**config.mk**
```make
export PLATFORM = asap7
export DESIGN_NAME = sdram_word_adapter
export DESIGN_NICKNAME = d
export VERILOG_FILES = /design/src/rtl/sdram_pkg.sv /design/src/rtl/sdram_txn_timer.sv /design/src/rtl/sdram_word_adapter.sv
export SDC_FILE = /design/constraint.sdc
export NUM_CORES = 1
export LEC_CHECK = 0
export ABC_AREA = 1
export BUFFER_PORTS_ARGS = -buffer_cell BUFx2_ASAP7_75t_R
export CORE_MARGIN = 1.2
export CORE_UTILIZATION = 53
export CORNER = TC
export CTS_CLUSTER_DIAMETER = 8
export DETAILED_ROUTE_END_ITERATION = 16
export GPL_ROUTABILITY_DRIVEN = 0
export GPL_TIMING_DRIVEN = 0
export PLACE_DENSITY = 0.79
export SKIP_CTS_REPAIR_TIMING = 1
export SYNTH_ARGS = -nofsm -noshare
export SYNTH_HDL_FRONTEND = slang
export SYNTH_HIERARCHICAL = 1
export SYNTH_MINIMUM_KEEP_SIZE = 0
export SYNTH_SLANG_ARGS = --single-unit
export TNS_END_PERCENT = 20
```
**constraint.sdc**
```tcl
# times in ps, capacitances in fF
create_clock -name i_clk -period 438 [get_ports i_clk]
set_clock_uncertainty 10 [all_clocks]
set_input_delay 21.9 -clock i_clk [delete_from_list [all_inputs] [get_ports i_clk]]
set_output_delay 21.9 -clock i_clk [all_outputs]
set_load 5 [all_outputs]
```
**src/rtl/sdram_pkg.sv**
```systemverilog
// Shared encodings for the byte-wide SDRAM front end: FSM states,
// core access size codes and the default controller address width.
package sdram_pkg;

    localparam int SDRAM_ADDR_W = 23;

    typedef enum logic [1:0] {
        IDLE   = 2'd0,
        ISSUE  = 2'd1,
        WAIT   = 2'd2,
        FINISH = 2'd3
    } state_t;

    typedef enum logic [1:0] {
        SZ_BYTE = 2'b00,
        SZ_HALF = 2'b01,
        SZ_WORD = 2'b10,
        SZ_BAD  = 2'b11
    } size_t;

    function automatic logic [2:0] size_to_nbytes(input logic [1:0] size);
        case (size)
            SZ_BYTE: return 3'd1;
            SZ_HALF: return 3'd2;
            default: return 3'd4;
        endcase
    endfunction

endpackage

```
**src/rtl/sdram_txn_timer.sv**
```systemverilog
// Per-byte watchdog: cleared while a byte is issued, counts wait cycles and
// flags the wait cycle in which the count reaches TIMEOUT-1.
module sdram_txn_timer #(
    parameter int TIMEOUT = 4096
) (
    input  logic i_clk,
    input  logic i_rst_n,
    input  logic load,
    input  logic enable,
    output logic expired
);
    localparam int CNT_W = $clog2(TIMEOUT) + 1;

    logic [CNT_W-1:0] count;
    logic [CNT_W-1:0] count_nxt;

    assign count_nxt = count + CNT_W'(1);
    assign expired   = enable && (count_nxt == CNT_W'(TIMEOUT - 1));

    always_ff @(posedge i_clk or negedge i_rst_n) begin
        if (!i_rst_n) begin
            count <= '0;
        end else if (load) begin
            count <= '0;
        end else if (enable) begin
            count <= count_nxt;
        end
    end

endmodule

```
**src/rtl/sdram_word_adapter.sv**
```systemverilog
// Splits one core byte/halfword/word access into sequential byte transactions
// on the single-outstanding SDRAM controller handshake, little-endian.
module sdram_word_adapter
    import sdram_pkg::*;
#(
    parameter int ADDR_W  = SDRAM_ADDR_W,
    parameter int TIMEOUT = 4096
) (
    input  logic              i_clk,
    input  logic              i_rst_n,
    input  logic              i_request,
    input  logic              i_wren,
    input  logic [1:0]        i_size,
    input  logic [ADDR_W-1:0] i_address,
    input  logic [31:0]       i_wdata,
    output logic [31:0]       o_rdata,
    output logic              o_done,
    output logic              o_error,
    output logic              o_busy,
    output logic              o_sd_request,
    output logic              o_sd_wren,
    output logic [ADDR_W-1:0] o_sd_address,
    output logic [7:0]        o_sd_data,
    input  logic [7:0]        i_sd_data,
    input  logic              i_sd_done
);
    state_t            state;
    logic              wren_q;
    logic [ADDR_W-1:0] addr_q;
    logic [31:0]       wdata_q;
    logic [2:0]        nbytes_q;
    logic [1:0]        idx_q;
    logic [1:0]        idx_nxt;
    logic              last_byte;
    logic              timer_expired;

    assign idx_nxt   = idx_q + 2'd1;
    assign last_byte = ({1'b0, idx_q} + 3'd1) == nbytes_q;

    sdram_txn_timer #(
        .TIMEOUT(TIMEOUT)
    ) u_timer (
        .i_clk  (i_clk),
        .i_rst_n(i_rst_n),
        .load   (state == ISSUE),
        .enable (state == WAIT),
        .expired(timer_expired)
    );

    // Outputs are registered on the transition into the state that owns them,
    // so o_sd_request coincides with ISSUE and o_done with FINISH.
    always_ff @(posedge i_clk or negedge i_rst_n) begin
        if (!i_rst_n) begin
            state        <= IDLE;
            wren_q       <= 1'b0;
            addr_q       <= '0;
            wdata_q      <= '0;
            nbytes_q     <= '0;
            idx_q        <= '0;
            o_rdata      <= '0;
            o_done       <= 1'b0;
            o_error      <= 1'b0;
            o_busy       <= 1'b0;
            o_sd_request <= 1'b0;
            o_sd_wren    <= 1'b0;
            o_sd_address <= '0;
            o_sd_data    <= '0;
        end else begin
            o_sd_request <= 1'b0;
            o_done       <= 1'b0;
            o_error      <= 1'b0;
            case (state)
                IDLE: begin
                    if (i_request) begin
                        wren_q   <= i_wren;
                        addr_q   <= i_address;
                        wdata_q  <= i_wdata;
                        nbytes_q <= size_to_nbytes(i_size);
                        idx_q    <= '0;
                        o_rdata  <= '0;
                        o_busy   <= 1'b1;
                        if (i_size == SZ_BAD) begin
                            state   <= FINISH;
                            o_done  <= 1'b1;
                            o_error <= 1'b1;
                        end else begin
                            state        <= ISSUE;
                            o_sd_request <= 1'b1;
                            o_sd_wren    <= i_wren;
                            o_sd_address <= i_address;
                            o_sd_data    <= i_wdata[7:0];
                        end
                    end
                end
                ISSUE: begin
                    state <= WAIT;
                end
                WAIT: begin
                    // A completion in the expiry cycle still counts as success.
                    if (i_sd_done) begin
                        if (!wren_q) begin
                            o_rdata[{idx_q, 3'b000} +: 8] <= i_sd_data;
                        end
                        if (last_byte) begin
                            state  <= FINISH;
                            o_done <= 1'b1;
                        end else begin
                            state        <= ISSUE;
                            idx_q        <= idx_nxt;
                            o_sd_request <= 1'b1;
                            o_sd_address <= addr_q + ADDR_W'(idx_nxt);
                            o_sd_data    <= wdata_q[{idx_nxt, 3'b000} +: 8];
                        end
                    end else if (timer_expired) begin
                        state   <= FINISH;
                        o_done  <= 1'b1;
                        o_error <= 1'b1;
                    end
                end
                FINISH: begin
                    state  <= IDLE;
                    o_busy <= 1'b0;
                end
                default: begin
                    state <= IDLE;
                end
            endcase
        end
    end

endmodule

```
After elaboration in Yosys (flattened, before gate mapping)
Index checks and enable logic that the tools add are counted.
{ "word_totals": {"mem_count": 0, "regBits": 144, "ramBits": 0, "rom_bits": 0, "latch_bits": 0, "elab_cells": 93} }
{ "classes": {"add_sub_neg": 5, "n_lt_le_gt_ge": 0, "reduce_logical": 13, "div": 0, "bitwise_logic": 1, "eq_ne": 13, "n_mul": 0, "mux": 43, "shifts": 3} }
{ "ops": {"columns": ["operator", "n"], "rows": [
  ["$mux 32", 3],
  ["$mux 23", 4],
  ["$pmux 32 s2", 1],
  ["$pmux 23 s2", 1],
  ["$bwmux 32", 1],
  ["$mux 8", 4],
  ["$shift 8x7->32 const A", 1],
  ["$shiftx 32x6->8", 1],
  ["$shiftx 8x7->32", 1],
  ["$mux 13", 2],
  ["$add 23x2->23", 1],
  ["$mux 2", 8],
  ["$pmux 8 s2", 1],
  ["$add 13x1->13 const B", 1],
  ["$eq 13x12->1 const B", 1],
  ["$mux 1", 11],
  ["$ne 2x2->1 const B", 5],
  ["$pmux 1 s2", 4],
  ["$pmux 2 s4", 1],
  ["$reduce_and 4->1", 2],
  ["$neg 5->7", 1],
  ["$eq 2x2->1 const B", 3],
  ["$pmux 3 s2", 1],
  ["$reduce_and 2->1", 3],
  ["other kinds (12)", 16]
]} }

Longest topological paths before layout
Gate-level depths: netlist of the first run.
{ "depth": {"depth_word": 6, "mapped_depth": 15, "depth_no_buf": 13} }

Modules after synthesis
Netlist of the first run, hierarchy kept.
{ "by_module_without_submodules": {"columns": ["mod", "area_per_inst_um2", "cells_each", "n_inst"], "rows": [
  ["sdram_word_adapter", 109.000, 765, 1],
  ["sdram_txn_timer", 12.991, 96, 1]
]} }

Worst setup path after synthesis of the first run
No wires, ideal clock.
{ "synth_timing": {"kind": "reg-to-reg", "from": "reg state[0]", "to": "reg state[1]", "arrival_ps": 392.1, "path_stages_with_launch": 16, "synth_period_minus_slack_ps": 426.5, "setup_slack_ps": 11.5, "setup_time_ps": 24.4, "path_buffers": 2, "path_cell_list": "DFFASRHQNx1 -> INVx1 -> NOR2x1 -> BUFx2 -> BUFx2 -> INVx1 -> NOR2x1 -> AND3x1 -> NAND2x1 -> NOR2x1 -> NAND3x1 -> NOR2x2 -> INVx1 -> AO21x1 -> NOR2x1 -> AOI21x1"} }
{ "synth_via": {"elab_chain_len": 4} }
{ "synth_rtl": {"columns": ["element", "line", "rtl"], "rows": [
  ["start, declared", "sdram_word_adapter.sv:27", "state_t state;"],
  ["start signal, assigned", "sdram_word_adapter.sv:54", "state <= IDLE;"],
  ["start signal, assigned", "sdram_word_adapter.sv:83", "state <= FINISH;"],
  ["start signal, assigned", "sdram_word_adapter.sv:87", "state <= ISSUE;"],
  ["$eq 2x2->1", "sdram_word_adapter.sv:46", ".enable (state == WAIT),"],
  ["$logic_and 1x1->1", "sdram_txn_timer.sv:18", "assign expired = enable && (count_nxt == CNT_W'(TIMEOUT - 1));"],
  ["via timer_expired", "sdram_word_adapter.sv:35", "logic timer_expired;"],
  ["$ne 3x3->1 (no line)", null, null],
  ["$reduce_and 2->1 (no line)", null, null]
]} }
The timed path passes the listed nets, and every way through them passes these cells.
A chain may end at the register's enable or synchronous reset.

Worst setup path in the final report of the first run
{ "layout_timing": {"from": "reg idx_q[0]", "to": "reg o_sd_address[20]"} }
{ "layout_via": {"elab_chain_len": 5} }
{ "layout_rtl": {"columns": ["element", "line", "rtl"], "rows": [
  ["start, declared", "sdram_word_adapter.sv:32", "logic [1:0] idx_q;"],
  ["start signal, assigned", "sdram_word_adapter.sv:109", "idx_q <= idx_nxt;"],
  ["$add 2x1->2", "sdram_word_adapter.sv:37", "assign idx_nxt = idx_q + 2'd1;"],
  ["$add 23x2->23", "sdram_word_adapter.sv:111", "o_sd_address <= addr_q + ADDR_W'(idx_nxt);"],
  ["$mux 23", "sdram_word_adapter.sv:104", "if (last_byte) begin"],
  ["$mux 23", "sdram_word_adapter.sv:100", "if (i_sd_done) begin"],
  ["$pmux 23 s2", "sdram_word_adapter.sv:72", "case (state)"],
  ["end signal, assigned", "sdram_word_adapter.sv:90", "o_sd_address <= i_address;"],
  ["end signal, assigned", "sdram_word_adapter.sv:111", null],
  ["end, declared", "sdram_word_adapter.sv:22", "output logic [ADDR_W-1:0] o_sd_address,"]
]} }
Several ways; a longest one is shown, not always the timed one. The select of a mux whose other input is x is not followed.

==> summary.md, run 1 <==
| Metric | Value |
|---|---|
| Status | `finished clean` |
| Switching part of the total | `a little under half` |
| Total global routing overflow | `0` |
| Num CTS Buffers | `17` |
| Most used cell, CP | `NAND2x1` |
| Commonest non-fill, non-tap cells in the layout | `BUFx2 (407), DFFASRHQNx1 (144), TIEHIx1 (144)` |
| Maximum vdd drop | `6398 uV` |
| Final WL | `between 2 and 3 mm` |
| Final hold viol count | `0` |
| Unrepaired setup endpoints after global routing | `false` |
| Post-layout minimum cycle time | `around 420 ps` |
| Average wire per standard cell | `between 1.5 and 2 um` |
| Pint | `between 1000 and 1500 uW` |
| Initial DRC Count | `between 150 and 200` |
| Psw | `1076 uW` |
| Cell area power density | `between 10000 and 15000 mW/mm^2` |
| DRT antenna net count | `0` |
| Vias per cell | `between 6 and 7` |
| Clk root buf | `BUFx4` |
| Setup violations, final | `0` |
| Synthesized cell area | `between 100 and 150 sq um` |
| H-tree levels | `4` |
| Commonest non-fill, non-tap cell in the layout | `BUFx2` |
| Die area | `308.7 sq um` |
| Leak | `0.1152 uW` |
| Worst path top cell family by delay | `simple AND/OR/NAND/NOR gates` |
| Max FO, Critical Path | `10` |
| First-pass GRT wire length | `between 3 and 4 mm` |
| DRC viols | `0` |
| Total power | `2349 uW` |
| CTS Sinks | `144` |
| Library cells used by synthesis | `35` |
| M3 WL | `roughly 1.5 mm` |
| DP HPWL | `between 1.5 and 2 mm` |
| Crit path kind | `register to register` |
| Register area | `between 50 and 60 sq um` |
| Share of cells above drive strength 1 | `a little under two fifths` |
| Ys async rst share | `100.0%` |
| Fill cells | `between 1000 and 1500` |
| Post-Syn Area per Cell | `around 0.14 sq um` |
| Post-synthesis instance total | `~860` |
| GRT Total Usage | `9.893%` |
| Post-layout util | `about three quarters` |
| Initial Util | `between 50% and 60%` |
| Total iterations of the first detailed-routing run | `4` |
| Top_reg_cell synth | `DFFASRHQNx1` |
| FP Rows | `55` |
| Final #Nets | `roughly 1500` |
| Post-Place Cells | `1252` |
| Cell chain of the critical path | `BUFx6f > XOR2x2 > FAx1 > NOR2x1 > NAND3x2 > NOR2x2 > NAND2x1 > INVx1 > NAND2x1 > AOI21x1 > OAI21x1` |
| Data required, critical path | `492 ps` |
| Area growth syn-to-layout | `36.02%` |
| Final hold slack | `around 1.8 ps` |
| # port buffers | `approximately 140` |
| Non-Filler Instances | `approximately 1500` |
| Slew @ Worst Pin | `slightly above 200 ps` |
| TritonCTS clock tree | `built` |
| CP Capture Type | `register` |
| CP Launch Type | `register` |
| CP max stage cell | `DFFASRHQNx1` |
| Combinational share of power | `between 50% and 60%` |
| Die Height | `17.57 um` |
| Worst min path class | `input port to register` |
| Crit path buf inv count | `2` |
| Setup TNS | `0 ps` |
| Number of max-cap violations | `0` |
| Flops & latches, synth | `144` |
| Vias in the first global route | `around 7700` |
| DRT M2 WL | `roughly 1000 um` |
| Sequential share of power | `29.0%` |
| Clk pwr share | `approximately 16%` |
| CTS Buffer Depth | `2` |
| CP Data Arrival Time | `474 ps` |
| Yosys Warn Count | `33` |
| Largest net degree at the start of global routing | `50` |
| DR top layer | `M5` |
| Die X | `approximately 18 um` |
| Sequential share of the synthesized area | `44.75%` |
| Reg clk slew, reported paths | `16 ps` |
| Core Area | `around 220 sq um` |
| Final Max Slew Viols | `0` |
| Routed wl M4 | `between 300 and 400 um` |
| Ports | `about 140` |
| Clock Latency Late Sink | `between 80 and 90 ps` |
| Multi-input gate area | `between 50 and 60 sq um` |
| DR vias | `9726` |
| Critical path's largest stage delay | `around 61 ps` |
| Rel. slew slack | `about a third` |
| Ant. Diodes | `0` |
| Fmax achieved | `2.378 GHz` |
| Final worst-path cycle share | `around 96%` |
-- worst min-delay path: stages --
cell and delay [ps]:
BUFx2 15, BUFx2 18, BUFx2 18, AO21x1 19, BUFx2 17
-- registers in the layout (all words and copies together) (netlist names) --
name and cells:
nbytes_q 3, o_rdata 32, o_sd_wren 1, wdata_q 32, idx_q 2, o_busy 1
o_done 1, u_timer/count 13, state 2, o_sd_request 1, o_sd_data 8, o_error 1
addr_q 23, o_sd_address 23, wren_q 1
-- metal layers --
metal	global-route usage, %	vias to the layer above
M7	0	-
M6	0	0
M5	2.492	0
M4	3.326	95
M3	19.51	703
M2	23.33	5238
M1	-	3690
-- synth_stat cells (all sizes together) (2+ instances only) --
| cell | n | area [sq um] |
|---|---|---|
| DFFASRHQN | 144 | 54.59 |
| INV | 138 | 6.094 |
| NOR2 | 109 | 10.00 |
| NAND2 | 93 | 8.777 |
| OAI21 | 90 | 10.50 |
| AO21 | 82 | 7.173 |
| NAND3 | 47 | 7.669 |
| BUF | 41 | 3.455 |
| AND2 | 20 | 1.750 |
| AOI21 | 20 | 2.333 |
| OAI22 | 20 | 2.916 |
| AND3 | 16 | 1.400 |
| XOR2 | 9 | 1.458 |
| OA21 | 8 | 0.8165 |
| AO22 | 7 | 0.9477 |
| AO32 | 4 | 0.4666 |
| NOR3 | 2 | 0.3208 |
| OR2 | 2 | 0.1750 |
| TIEHI | 2 | 0.08748 |
| XNOR2 | 2 | 0.3208 |
-- path summary, 6_finish.rpt --
path | start | slack [ps] | cells past startpoint | endpoint
max in group asynchronous | i_rst_n | 311 | 6 | o_rdata[14]$_DFFE_PN0P_
max reg2reg | idx_q[0]$_DFFE_PN0P_ | 17 | 11 | o_sd_address[20]$_DFFE_PN0P_
min in group asynchronous | i_rst_n | 11 | 6 | wdata_q[28]$_DFFE_PN0P_
min reg2reg | o_rdata[11]$_DFFE_PN0P_ | 46 | 1 | o_rdata[11]$_DFFE_PN0P_
min | i_address[6] | 2 | 5 | addr_q[6]$_DFFE_PN0P_
max | idx_q[0]$_DFFE_PN0P_ | 17 | 11 | o_sd_address[20]$_DFFE_PN0P_
-- cell families (layout without fill, tap and decap cells) --
kind of cell	Yosys count	after routing	share of synthesized area, %
fa+ha+maj	1	1	0.1673
compound gates	233	233	20.90
xor+xnor	11	11	1.458
buf+inv	179	594	7.828
other cells	2	144	0.07171
flops	144	144	44.75
simple gates	291	291	24.82
-- power groups by stage --
stage | sequential [uW] | combinational (uW) | clock, uW
after global placement | 685 | 1150 | 0
after global routing | 690 | 1360 | 379
after detailed placement | 687 | 1160 | 0
final | 681 | 1300 | 364
after CTS | 679 | 1160 | 365
after floorplan | 673 | 967 | 0
-- metrics by stage --
step	worst slack, ps	cell area, sq um
after floorplan	11.51	128.2
after global placement	-36.87	141.4
after detailed placement	-38.27	142.3
after CTS	-41.46	147.7
after global routing	0.5767	165.9
final	17.40	165.9
-- layout make-up --
class	instances	share of cell area, %
multi-input cells	536	34.96
repair buffers	383	17.32
flip-flops and latches	144	32.90
clock inverters	13	1.019
tie cells	144	3.796
plain buffers	41	2.153
clock buffers	19	2.241
well taps	110	1.933
inverters	138	3.682
No activity file was read; power rests on OpenSTA's default activity.
==> inputs of run 2 (changes only) <==
--- a/config.mk
+++ b/config.mk
@@ -6,12 +6,12 @@
 export NUM_CORES = 1
 export LEC_CHECK = 0
 export ABC_AREA = 1
-export BUFFER_PORTS_ARGS = -buffer_cell BUFx2_ASAP7_75t_R
 export CORE_MARGIN = 1.2
-export CORE_UTILIZATION = 53
+export CORE_UTILIZATION = 58
 export CORNER = TC
 export CTS_CLUSTER_DIAMETER = 8
 export DETAILED_ROUTE_END_ITERATION = 16
+export DONT_BUFFER_PORTS = 1
 export GPL_ROUTABILITY_DRIVEN = 0
 export GPL_TIMING_DRIVEN = 0
 export PLACE_DENSITY = 0.79
==> summary.md, run 2 (synthesized netlist as in run 1, its figures left out) <==
| Metric | Value |
|---|---|
| CTS Sinks | `144 (unchanged)` |
| CTS Buffer Depth | `2 (unchanged)` |
| Area growth syn-to-layout | `26.16% (was 36.02%)` |
| Crit path kind | `register to register (unchanged)` |
| Initial Util | `59.13% (was 54.33%)` |
| Vias in the first global route | `7372 (was 7731)` |
| Commonest non-fill, non-tap cells in the layout | `BUFx2 (259), DFFASRHQNx1 (144), TIEHIx1 (144) (was BUFx2 (407), DFFASRHQNx1 (144), TIEHIx1 (144))` |
| Num CTS Buffers | `17 (unchanged)` |
| FP Rows | `53 (was 55)` |
| Total global routing overflow | `0 (unchanged)` |
| Most used cell, CP | `NOR2x1 (was NAND2x1)` |
| CP Data Arrival Time | `471 ps (was 474 ps)` |
| Final worst-path cycle share | `94.95% (was 96.03%)` |
| Die area | `285.7 sq um (was 308.7 sq um)` |
| Worst path top cell family by delay | `simple AND/OR/NAND/NOR gates (unchanged)` |
| Ant. Diodes | `0 (unchanged)` |
| Failing checks | `negative hold slack` |
| Average wire per standard cell | `1.931 um (was 1.863 um)` |
| DRC viols | `0 (unchanged)` |
| Worst slack, placed | `-41.22 ps (was -38.27 ps)` |
| Slew @ Worst Pin | `280.9 ps (was 207.6 ps)` |
| Crit path buf inv count | `3 (was 2)` |
| Setup TNS | `0 ps (unchanged)` |
| Final hold slack | `-43.32 ps (was 1.796 ps)` |
| Ports | `138 (unchanged)` |
| Clk pwr share | `16.4% (was 15.5%)` |
| Maximum vdd drop | `5530 uV (was 6398 uV)` |
| Setup violations, final | `0 (unchanged)` |
| Final Max Slew Viols | `0 (unchanged)` |
| Final worst slack | `22.11 ps (was 17.40 ps)` |
| TritonCTS clock tree | `built (unchanged)` |
| DRT antenna net count | `0 (unchanged)` |
| Commonest non-fill, non-tap cell in the layout | `BUFx2 (unchanged)` |
| Share of cells above drive strength 1 | `29.46% (was 37.02%)` |
| Clk root buf | `BUFx4 (unchanged)` |
| Psw | `1045 uW (was 1076 uW)` |
| Worst min path class | `input port to register (unchanged)` |
| DR vias | `8970 (was 9726)` |
| Biggest regs | `o_rdata (32), wdata_q (32) (unchanged)` |
| Max FO, Critical Path | `10 (unchanged)` |
| Number of max-cap violations | `0 (unchanged)` |
| Non-Filler Instances | `1372 (was 1528)` |
| Pint | `1238 uW (was 1272 uW)` |
| Vias per cell | `6.538 (was 6.365)` |
| Post-layout util | `74.60% (was 73.90%)` |
| Data required, critical path | `493 ps (was 492 ps)` |
| Final #Nets | `1324 (was 1476)` |
| H-tree levels | `4 (unchanged)` |
| Cell chain of the critical path | `BUFx6f > XOR2x2 > FAx1 > NOR2x1 > NAND3x2 > BUFx3 > NOR3x1 > NOR2x1 > AOI22x1 > BUFx2 > OAI21x1 (was BUFx6f > XOR2x2 > FAx1 > NOR2x1 > NAND3x2 > NOR2x2 > NAND2x1 > INVx1 > NAND2x1 > AOI21x1 > OAI21x1)` |
| Largest net degree at the start of global routing | `145 (was 50)` |
| CP max stage cell | `DFFASRHQNx1 (unchanged)` |
| Status | `finished, violations left (was finished clean)` |
| DP HPWL | `1.827 mm (was 1.929 mm)` |
| Switching part of the total | `45.76% (was 45.82%)` |
| Unrepaired setup endpoints after global routing | `false (unchanged)` |
| Leak | `0.1026 uW (was 0.1152 uW)` |
| Post-Place Cells | `1109 (was 1252)` |
| Cell area power density | `14830 mW/mm^2 (was 14150 mW/mm^2)` |
| Register area | `54.59 sq um (unchanged)` |
| Core Area | `206.3 sq um (was 224.5 sq um)` |
| CP Capture Type | `register (unchanged)` |
| Fill cells | `1010 (was 1060)` |
| Critical path's largest stage delay | `60 ps (was 61 ps)` |
| Total iterations of the first detailed-routing run | `4 (unchanged)` |
| Rel. slew slack | `12.21% (was 35.13%)` |
| Clock Latency Late Sink | `84 ps (was 85 ps)` |
| Reg clk slew, reported paths | `15 ps (was 16 ps)` |
| Combinational share of power | `53.7% (was 55.5%)` |
| First-pass GRT wire length | `3.805 mm (was 3.914 mm)` |
| Final WL | `2.649 mm (was 2.846 mm)` |
| CP Launch Type | `register (unchanged)` |
| Post-layout minimum cycle time | `415.9 ps (was 420.6 ps)` |
| Fmax achieved | `2.404 GHz (was 2.378 GHz)` |
| Sequential share of power | `29.9% (was 29.0%)` |
| Die Height | `16.90 um (was 17.57 um)` |
| Initial DRC Count | `146 (was 181)` |
| Die X | `16.90 um (was 17.57 um)` |
| Final hold viol count | `43 (was 0)` |
| # port buffers | `0 (was 137)` |
| Multi-input gate area | `58.07 sq um (was 58.01 sq um)` |
| GRT Total Usage | `10.49% (was 9.893%)` |
==> run 2: cell count changes in the layout (fill, tap and decap cells not counted), moves of 2 or more <==
cell	previous run	this run
BUFx2	407	259
INVx4	2	4
INVx6	3	1
BUFx10	16	20
BUFx24	2	0
==> run 2: per-layer routing <==
metal / vias up / GRT usage [%] / wire length (um) / part of all wire, %
M7: - / 0 / 0 / 0
M6: 0 / 0 / 0 / 0
M5: 2 / 4.126 / 88 / 3.3
M4: 98 / 4.126 / 298 / 11
M3: 658 / 19.92 / 1367 / 52
M2: 4825 / 23.65 / 896 / 34
M1: 3387 / - / - / -
==> run 2: area by class of cell <==
type | instances | share of cell area [%]
Multi-Input combinational cell | 536 | 37.73
Sequential cell | 144 | 35.47
Timing Repair Buffer | 232 | 11.15
Tie cell | 144 | 4.092
Inverter | 138 | 3.960
Clock buffer | 22 | 2.766
Buffer | 40 | 2.245
Tap cell | 106 | 2.008
Clock inverter | 10 | 0.5779
==> run 2: path summary, 6_finish.rpt <==
check                                         from                            to  slack, ps  depth (start not counted)
hold reg to reg            o_rdata[18]$_DFFE_PN0P_       o_rdata[18]$_DFFE_PN0P_         46                          1
setup reg to reg              idx_q[0]$_DFFE_PN0P_  o_sd_address[13]$_DFFE_PN0P_         22                         11
setup / recovery              idx_q[0]$_DFFE_PN0P_  o_sd_address[13]$_DFFE_PN0P_         22                         11
max in group asynchronous                  i_rst_n        wdata_q[3]$_DFFE_PN0P_        330                          4
hold / removal                           i_size[0]       nbytes_q[0]$_DFFE_PN0P_        -43                          3
min in group asynchronous                  i_rst_n   o_sd_address[8]$_DFFE_PN0P_        -10                          4
==> run 2: tightest hold or removal path: stages <==
cell	delay, ps
BUFx2	17
OAI22x1	8
BUFx2	18
==> run 2: power groups by stage <==
stage	Clock, uW	Sequential, uW	Combinational, uW
after floorplan	0	673	967
after global placement	0	685	1060
after detailed placement	0	688	1070
after CTS	376	680	1070
after global routing	388	691	1280
final	375	683	1230
==> run 2: per-stage QoR <==
step | total power [uW] | area (sq um)
floorplan | 1640 | 128.2
global placement | 1745 | 131.3
detailed placement | 1757 | 131.3
CTS | 2129 | 136.4
global route | 2364 | 153.9
finish | 2283 | 153.9
